$ cat config.mk
export PLATFORM = asap7
export DESIGN_NAME = timer_countdown
export DESIGN_NICKNAME = d
export VERILOG_FILES = /design/src/rtl/timer_countdown.sv
export SDC_FILE = /design/constraint.sdc
export NUM_CORES = 1
export LEC_CHECK = 0
export BUFFER_PORTS_ARGS = -buffer_cell BUFx3_ASAP7_75t_R
export CAP_MARGIN = 30
export CORE_ASPECT_RATIO = 1.5
export CORE_MARGIN = 1
export CORE_UTILIZATION = 55
export CORNER = TC
export CTS_CLUSTER_SIZE = 24
export DETAILED_ROUTE_END_ITERATION = 10
export PLACE_DENSITY = 0.89
export RECOVER_POWER = 50
export SYNTH_ARGS = -nofsm -noshare
export SYNTH_HDL_FRONTEND = slang
export SYNTH_SLANG_ARGS = --single-unit
export TNS_END_PERCENT = 20
$ cat constraint.sdc
# times in ps, capacitances in fF
create_clock -name clk -period 580 [get_ports clk]
set_input_delay 0 -clock clk [delete_from_list [all_inputs] [get_ports clk]]
set_output_delay 0 -clock clk [all_outputs]
set_load 1 [all_outputs]
$ cat src/rtl/timer_countdown.sv
// timer_countdown: BCD M:SS countdown with keypad shift-load, 1 Hz decrement and completion flags
module timer_countdown #(
  parameter int MIN_MAX = 9
) (
  input  logic       clk,
  input  logic       clearn,
  input  logic [3:0] d,
  input  logic       loadn,
  input  logic       pgt_1Hz,
  input  logic       enablen,
  output logic [3:0] sec_ones,
  output logic [3:0] sec_tens,
  output logic [3:0] min_ones,
  output logic       zero,
  output logic       done
);
  typedef enum logic [1:0] {IDLE, RUN, PAUSE} state_t;
  localparam logic [3:0] MM = 4'(MIN_MAX);
  state_t state, state_nxt;
  logic loadn_q, tick_q;
  logic ld_ev, tk_ev, ld_ok, dec, last;
  logic [3:0] so_n, st_n, mo_n;
  assign ld_ev = !loadn && loadn_q;
  assign tk_ev = pgt_1Hz && !tick_q;
  assign zero  = {min_ones, sec_tens, sec_ones} == 12'h000;
  assign ld_ok = ld_ev && state != RUN && d <= 4'd9 && sec_ones <= 4'd5 && sec_tens <= MM;
  assign dec   = state == RUN && tk_ev && !zero;
  assign last  = dec && {min_ones, sec_tens, sec_ones} == 12'h001;
  // next digit values: a load shifts left, a tick borrows through the BCD digits
  always_comb begin
    so_n = sec_ones;
    st_n = sec_tens;
    mo_n = min_ones;
    if (ld_ok) begin
      mo_n = sec_tens;
      st_n = sec_ones;
      so_n = d;
    end else if (dec) begin
      if (sec_ones != 4'd0) so_n = sec_ones - 4'd1;
      else if (sec_tens != 4'd0) begin
        so_n = 4'd9;
        st_n = sec_tens - 4'd1;
      end else begin
        so_n = 4'd9;
        st_n = 4'd5;
        mo_n = min_ones - 4'd1;
      end
    end
  end
  // next state: reaching 0:00 wins over pausing; an idle count needs a non-zero value to start
  always_comb begin
    state_nxt = state;
    case (state)
      IDLE:    state_nxt = (!enablen && !zero) ? RUN : IDLE;
      RUN:     state_nxt = (last || zero) ? IDLE : (enablen ? PAUSE : RUN);
      PAUSE:   state_nxt = enablen ? PAUSE : (zero ? IDLE : RUN);
      default: state_nxt = IDLE;
    endcase
  end
  // state, digits, edge detectors and the registered completion pulse
  always_ff @(posedge clk or negedge clearn) begin
    if (!clearn) begin
      state    <= IDLE;
      sec_ones <= 4'd0;
      sec_tens <= 4'd0;
      min_ones <= 4'd0;
      loadn_q  <= 1'b1;
      tick_q   <= 1'b1;
      done     <= 1'b0;
    end else begin
      state    <= state_nxt;
      sec_ones <= so_n;
      sec_tens <= st_n;
      min_ones <= mo_n;
      loadn_q  <= loadn;
      tick_q   <= pgt_1Hz;
      done     <= last;
    end
  end
endmodule

After elaboration in Yosys (flattened, before gate mapping)
Cells that the tools add are included.
Operators by class
  add/sub/neg operators: 3
  $lt $le $gt $ge: 3
  equal/unequal tests: 6
  muxes and demuxes: 17
  reductions and logical operators: 22
Operators with widths (count)
  4-bit 2-to-1 mux: 11
  12-bit by 1-bit equality test with 1-bit output (second input constant): 1
  12-bit logical NOT: 1
  4-bit by 1-bit subtractor with 4-bit output (second input constant): 3
  1-bit logical AND: 10
  4-bit <= comparator (second input constant): 2
  4-bit nonzero test: 2
  2-bit 2-to-1 mux: 3
  2-bit case mux with 3 select lines: 1
  4-bit by 3-bit <= comparator with 1-bit output (second input constant): 1
  1-bit logical NOT: 4
  2-bit inequality test (second input constant): 2
  3-bit AND reduction: 1
  2-bit by 1-bit equality test with 1-bit output (second input constant): 1
  2-bit equality test (second input constant): 1
  2-bit logical NOT: 1
  1-bit 2-to-1 mux: 2
  2-bit by 1-bit inequality test with 1-bit output (second input constant): 1
  2-bit AND reduction: 1
  2-bit nonzero test: 1
  1-bit logical OR: 1
Storage, ports and cells
  register bits after elaboration: 17
  input bits: 9
  output and inout port bits: 14
  logic and storage cells: 58

Longest topological paths before layout
Gate-level depths: netlist (run 1).
  word-level depth: 8
  gate-level depth with buffers: 6
  depth with buffers taken out: 4

Worst setup path after synthesis (run 1)
OpenSTA, ideal clock, no wires.
  kind: register to register
  from: register sec_ones[2]
  to: register sec_tens[1]
  setup time: 19.0 ps
  arrival time: 228.2 ps
  data required time: 561.0 ps
  setup slack: 332.8 ps
  stages on the path, launching flop included: 5
  path buffers: 0
  period minus slack after synthesis: 247.2 ps
  cells stage by stage: DFFASRHQNx1 > AND4x1 > AND5x1 > OA211x2 > OA31x2
Between the ends
  cells in the longest elaborated chain, start to end: 5
  elaborated cells on any way between the ends: 11
  classes of those cells: 1 x order compare; 1 x eq/ne; 1 x mux; 8 x reduce/logical
RTL lines
  start: declaration: line 11  | output logic [3:0] sec_ones,
  start signal: assignment: line 72  | sec_ones <= so_n;
  4-bit by 3-bit <= comparator with 1-bit output / 12-bit logical NOT (equally long branches): line 26, 25
  1-bit logical AND / 1-bit logical NOT (equally long branches): line 26, 27
  1-bit logical AND (on tied branches): line 26, 27
  2-bit inequality test (no source line) / 2-bit nonzero test (equally long branches)
  2-bit AND reduction (no source line)
  end signal: assignment: line 73  | sec_tens <= st_n;
  end: declaration: line 12  | output logic [3:0] sec_tens,
Parallel ways exist; a longest one is shown, timed or not.
A chain may end at the register's enable or synchronous reset.

Worst setup path after layout (run 1)
  from: register sec_ones[1]
  to: register sec_tens[3]
The elaborated chain is that of the path after synthesis.

==> impl_metrics.toml, run 1 <==
[synthesis]
synth_cell_types = 31
synth.ff_latch_count = 17
yosys_top_cell_area_share_pct = 34.7
netlist.top_cell.by_area = "DFFASRHQNx1"
avgSynthCellArea_um2 = 0.144
synthArstFlopShare_pct = 100
ys.flop_type = "DFFASRHQNx1"
leading_cell_types_by_total_area_after_synthesis = "DFFASRHQNx1 (35%), AO31x2 (11%), AND4x1 (8.8%)"
syn-cell-area_um2 = 18.6
synth-warning-count = 1
synthCells = 129
ys_seq_area_share_pct = 34.7

[setup_path]
cp-end-kind = "flop"
worst_setup_path_start_kind = "flop"
crit_buf_inv = 0
timing.setup.critical_path_class = "reg2reg"
cp_required_ps = 620
worstPathCellList = "NOR2x1, OR2x2, OR3x1, OA211x2"
critPathArrivalTime_ps = 321
crit_slowest_cell = "DFFASRHQNx1"
worst_path_dominant_cell_family = "simple AND/OR/NAND/NOR gates"
crit_fanout = 9
cp_peak_stage_delay_ps = 89

[floorplan]
ioPinCount = 23
rows = 26
dieHeight_um = 9.12
initial_utilization_pct = 56.3
core-area_um2 = 33.0
die_w_um = 6.75
die_area_um2 = 61.5

[power_and_ir_drop]
power_per_cell_area_nw_per_um2 = 7550
internal_power_mw = 0.0998
leakagePower_nw = 15.5
total_power_mw = 0.181
ir_worst_vdd_uv = 2960
power.share.sequential_pct = 34.5
p_comb_share_pct = 55.7
total_switching_power_mw = 0.0811
switching_share_pct = 44.8
clockPowerShare_pct = 9.8

[sta]
layout_worst_path_cycle_share_pct = 48.3
final_period_minus_worst_setup_slack_ps = 280
tightestPinTransition_ps = 94.0
setup_viol = 0
tns_ps = 0
finalHoldViolCount = 0
timing_max_transition_violations_final = 0
max_slew_margin_pct = 70.6
timing.clock.skew_ps = 3.31
grt_setup_unrepaired = "false"
fmax_mhz = 3570
timing.final.ws_setup_ps = 300

[route]
drt_pass_1_iters = 2
dr.first_iter.drc_count = 40
wl_m4_um = 35
drtAntennaViolNets = 0
drt_drc_violations_left = 0
wire_length_on_m3_um = 254
drt-vias-per-instance = 6.54
routed_wl_um = 436
m2Wirelength_um = 124
vias = 1563
routed_wire_length_per_instance_um = 1.82

[placement]
global_placer_s_final_weighted_congestion = 0.522
placed_cells = 215
port_buffers = 22
dp_hpwl_um = 328
placement.setup.worst_slack_ps = 306

[clocking]
clk_path_buf_depth = 2
cts_repair_resize_count = 0
holdBufCountCts = 20
clock_tree_from_tritoncts = "built"
postCtsSetupBuffers = 0
clkTransAtPathRegs_ps = 29
cts_max_level = 1
root_buffer = "BUFx2"
cts_buffers = 3
latest_clock_arrival_within_the_worst_skew_pair_ps = 45
clock_sinks = 17

[min_path]
min_path_type = "in2async"

[final_layout]
n_fill_cell = 165
final_layout_size_suffix_gt1_share_pct = 40.6
synthToLayoutAreaGrowth_pct = 29.0
final_common_cell = "BUFx2"
final_cell_mix = "BUFx2 (32), INVx1 (20), DFFASRHQNx1 (17), TIEHIx1 (17), AND4x1 (16)"
antenna-diode-count = 0
layout.nets = 197
stdcell_count = 239

[grt]
grt_max_degree = 18
grt.total_usage_pct = 9.38
wire_length_of_the_first_global_routing_pass_um = 695
grt_remaining_overflow = 0
vias_in_the_first_global_route = 1538

[run]
maxCapViolCount = 0

[run_status]
run_status = "finished clean"
cells in the mapped netlist (all sizes together) (2+ instances only):
cell type and instances:
AND3 7, AO32 2, OR5 5, AO21 5, NOR2 3, OR4 4
INV 21, AND2 6, OR2 2, AO31 9, NAND3 3, OA31 4
DFFASRHQN 17, AND4 16, BUF 4, OA211 3, NAND2 6, OR3 4
registers in the layout (all words and copies together) (netlist names):
register and flops:
state 2, done 1, sec_tens 4, loadn_q 1
tick_q 1, sec_ones 4, min_ones 4
path summary, 6_finish.rpt:
kind	startpoint	to	slack, ps	cells past startpoint
max in group asynchronous	clearn	tick_q	528	4
setup / recovery	sec_ones[1]	sec_tens[3]	300	4
min in group clk	pgt_1Hz	tick_q	7	4
hold reg to reg	state[0]	state[1]	89	1
hold / removal	clearn	sec_tens[3]	5	4
setup reg to reg	sec_ones[1]	sec_tens[3]	300	4
power groups by stage:
stage / Sequential, mW / Clock [mW] / Combinational (mW)
after global routing: 0.0634 / 0.0187 / 0.104
after CTS: 0.0622 / 0.0181 / 0.100
final: 0.0625 / 0.0177 / 0.101
after floorplan: 0.0586 / 0 / 0.0810
after detailed placement: 0.0633 / 0 / 0.0975
after global placement: 0.0626 / 0 / 0.0963
tightest hold or removal path, cell delays in order:
cell   delay, ps
BUFx2         13
BUFx2         16
BUFx2         15
BUFx2         42
routing by layer:
metal  global-route usage, %  share of wire [%]  up-vias
M3                      22.1                 58      111
M2                      16.5                 28      842
M1                         -                  -      585
M4                      2.21                8.0       25
M7                         0                  0        -
M6                         0                  0        0
M5                      4.02                5.0        0
cell type report:
cell class | instances | area [µm²] | share of cell area, %
multi-input cells | 86 | 10.8 | 44.9
flip-flops and latches | 17 | 6.44 | 26.9
repair buffers | 42 | 3.27 | 13.6
well taps | 52 | 1.52 | 6.33
inverters | 21 | 0.933 | 3.90
tie cells | 17 | 0.744 | 3.10
clock buffers | 4 | 0.292 | 1.22
cell families (layout without fill, tap and decap cells):
group	after synthesis	count (layout)	synth area share, %
simple gates	57	57	31.3
compound gates	29	29	26.6
buf+inv	25	67	7.14
flops	17	17	34.7
other cells	1	17	0.235
per-stage QoR:
step	util, %	hold slack (ps)	area, µm²
6_report	72.6	4.77	24.0
5_1_grt	72.6	6.28	24.0
4_1_cts	73.0	2.36	24.1
3_5_place_dp	67.7	4.62	22.3
3_3_place_gp	67.7	4.25	22.3
2_1_floorplan	-	-26.7	19.3
Power figures use the tool's default switching activity.
==> inputs of run 2 (changes only) <==
Clock period 580 ps to 290 ps, I/O delays scaled along.
==> run 2 against run 1 <==
Against the previous run:
- sequential power grew 92%
- design area is 2.1% higher
- critical path depth unchanged
- largest power group unchanged
- critical endpoint is now sec_tens[2]
- flip-flop and latch count did not move
- final cell count increased by 2.5%
==> impl_metrics.toml, run 2 (synthesis results as in run 1) <==
[clocking]
holdBufCountCts = 21
clkTransAtPathRegs_ps = 31
postCtsSetupBuffers = 0
clk_path_buf_depth = 2
cts_buffers = 3
latest_clock_arrival_within_the_worst_skew_pair_ps = 46
cts_repair_resize_count = 0
cts_max_level = 1
clock_sinks = 17
root_buffer = "BUFx2"
clock_tree_from_tritoncts = "built"

[route]
drt_drc_violations_left = 0
routed_wl_um = 440
m2Wirelength_um = 125
dr.first_iter.drc_count = 73
wire_length_on_m3_um = 257
drtAntennaViolNets = 0
vias = 1597
wl_m4_um = 36
drt-vias-per-instance = 6.52
drt_pass_1_iters = 2
routed_wire_length_per_instance_um = 1.80

[setup_path]
timing.setup.critical_path_class = "reg2reg"
worst_setup_path_start_kind = "flop"
crit_top_cell = "OR5x1"
crit_buf_inv = 0
crit_fanout = 7
critPathArrivalTime_ps = 308
cp_peak_stage_delay_ps = 90
worst_path_dominant_cell_family = "simple AND/OR/NAND/NOR gates"
cp-end-kind = "flop"
crit_slowest_cell = "DFFASRHQNx1"
worstPathCellList = "NAND3x2, OR5x1, OR5x1, AO31x2"
cp_required_ps = 333

[placement]
placement.setup.worst_slack_ps = 31.7
global_placer_s_final_weighted_congestion = 0.500
dp_hpwl_um = 340
port_buffers = 22
postPlaceCellArea_um2 = 22.8

[sta]
timing.final.ws_setup_ps = 24.9
max_slew_margin_pct = 73.6
timing.clock.skew_ps = 4.20
grt_setup_unrepaired = "false"
tightestPinTransition_ps = 84.4
finalHoldViolCount = 0
timing_max_transition_violations_final = 0
tns_ps = 0
final_period_minus_worst_setup_slack_ps = 265
layout_worst_path_cycle_share_pct = 91.4
setup_viol = 0
finalHoldWorstSlack_ps = 2.77
fmax_mhz = 3770

[floorplan]
rows = 26
die_w_um = 6.75
core-area_um2 = 33.0
dieHeight_um = 9.12
initial_utilization_pct = 56.3
die_area_um2 = 61.5
ioPinCount = 23

[final_layout]
synthToLayoutAreaGrowth_pct = 31.7
area_taken_by_multi_input_logic_gates_um2 = 10.8
largest_registers = "min_ones: 4 flops, sec_ones: 4 flops, sec_tens: 4 flops"
area.sequential_um2 = 6.44
layout.nets = 203
final_common_cell = "BUFx2"
final_cell_mix = "BUFx2 (33), INVx1 (20), BUFx3 (19)"
final_layout_size_suffix_gt1_share_pct = 42.5
antenna-diode-count = 0
stdcell_area_um2 = 24.5
n_fill_cell = 161

[power_and_ir_drop]
power_per_cell_area_nw_per_um2 = 15200
total_power_mw = 0.372
ir_worst_vdd_uv = 6410
leakagePower_nw = 16.3

[grt]
wire_length_of_the_first_global_routing_pass_um = 690
grt_remaining_overflow = 0
grt.total_usage_pct = 9.50
grt_max_degree = 18
vias_in_the_first_global_route = 1487

[run_status]
run_status = "finished clean"

[run]
maxCapViolCount = 0

[min_path]
min_path_type = "in2async"
==> run 2: changes by cell type in the layout (fill, tap and decap cells not counted), sizes merged <==
cell and change:
BUF +6
==> run 2: layer usage <==
metal  track usage, %  share of wire (%)  vias up
M1                  -                  -      597
M2               16.3                 28      855
M3               22.7                 58      121
M4               2.07                8.2       24
M5               4.23                4.5        0
M6                  0                  0        0
M7                  0                  0        -
==> run 2: report_power, final <==
part	leakage [nW]	total [mW]	switching, mW	internal, mW
registers	2.81	0.120	0.0328	0.0875
clock network	0.273	0.0365	0.0224	0.0141
logic	13.2	0.215	0.109	0.105
==> run 2: area by class of cell <==
type,count,share of cell area (%)
clock buffers,4,1.19
inverters,21,3.81
multi-input cells,86,44.0
flip-flops and latches,17,26.3
well taps,52,6.20
tie cells,17,3.04
repair buffers,48,15.4
==> run 2: final timing paths <==
kind | startpoint | to | slack [ps] | depth (start not counted)
min reg2reg | state[1] | state[1] | 90 | 2
min in group clk | loadn | loadn_q | 6 | 4
max reg2reg | sec_ones[1] | sec_tens[2] | 25 | 4
max | sec_ones[1] | sec_tens[2] | 25 | 4
min | clearn | sec_tens[3] | 3 | 4
max in group asynchronous | clearn | loadn_q | 236 | 4
==> run 2: per-stage QoR <==
stage	utilization [%]	cells
after global routing	74.2	245
after floorplan	-	145
after CTS	74.5	245
final	74.2	245
after detailed placement	69.0	220
after global placement	69.0	220
==> run 2: worst reg2reg max path: cells and delay by family (launching register included) <==
family | cells | stage delay [ps]
AO/OA/AOI/OAI | 1 | 23
AND/OR/NAND/NOR | 3 | 150
flip-flops | 1 | 90
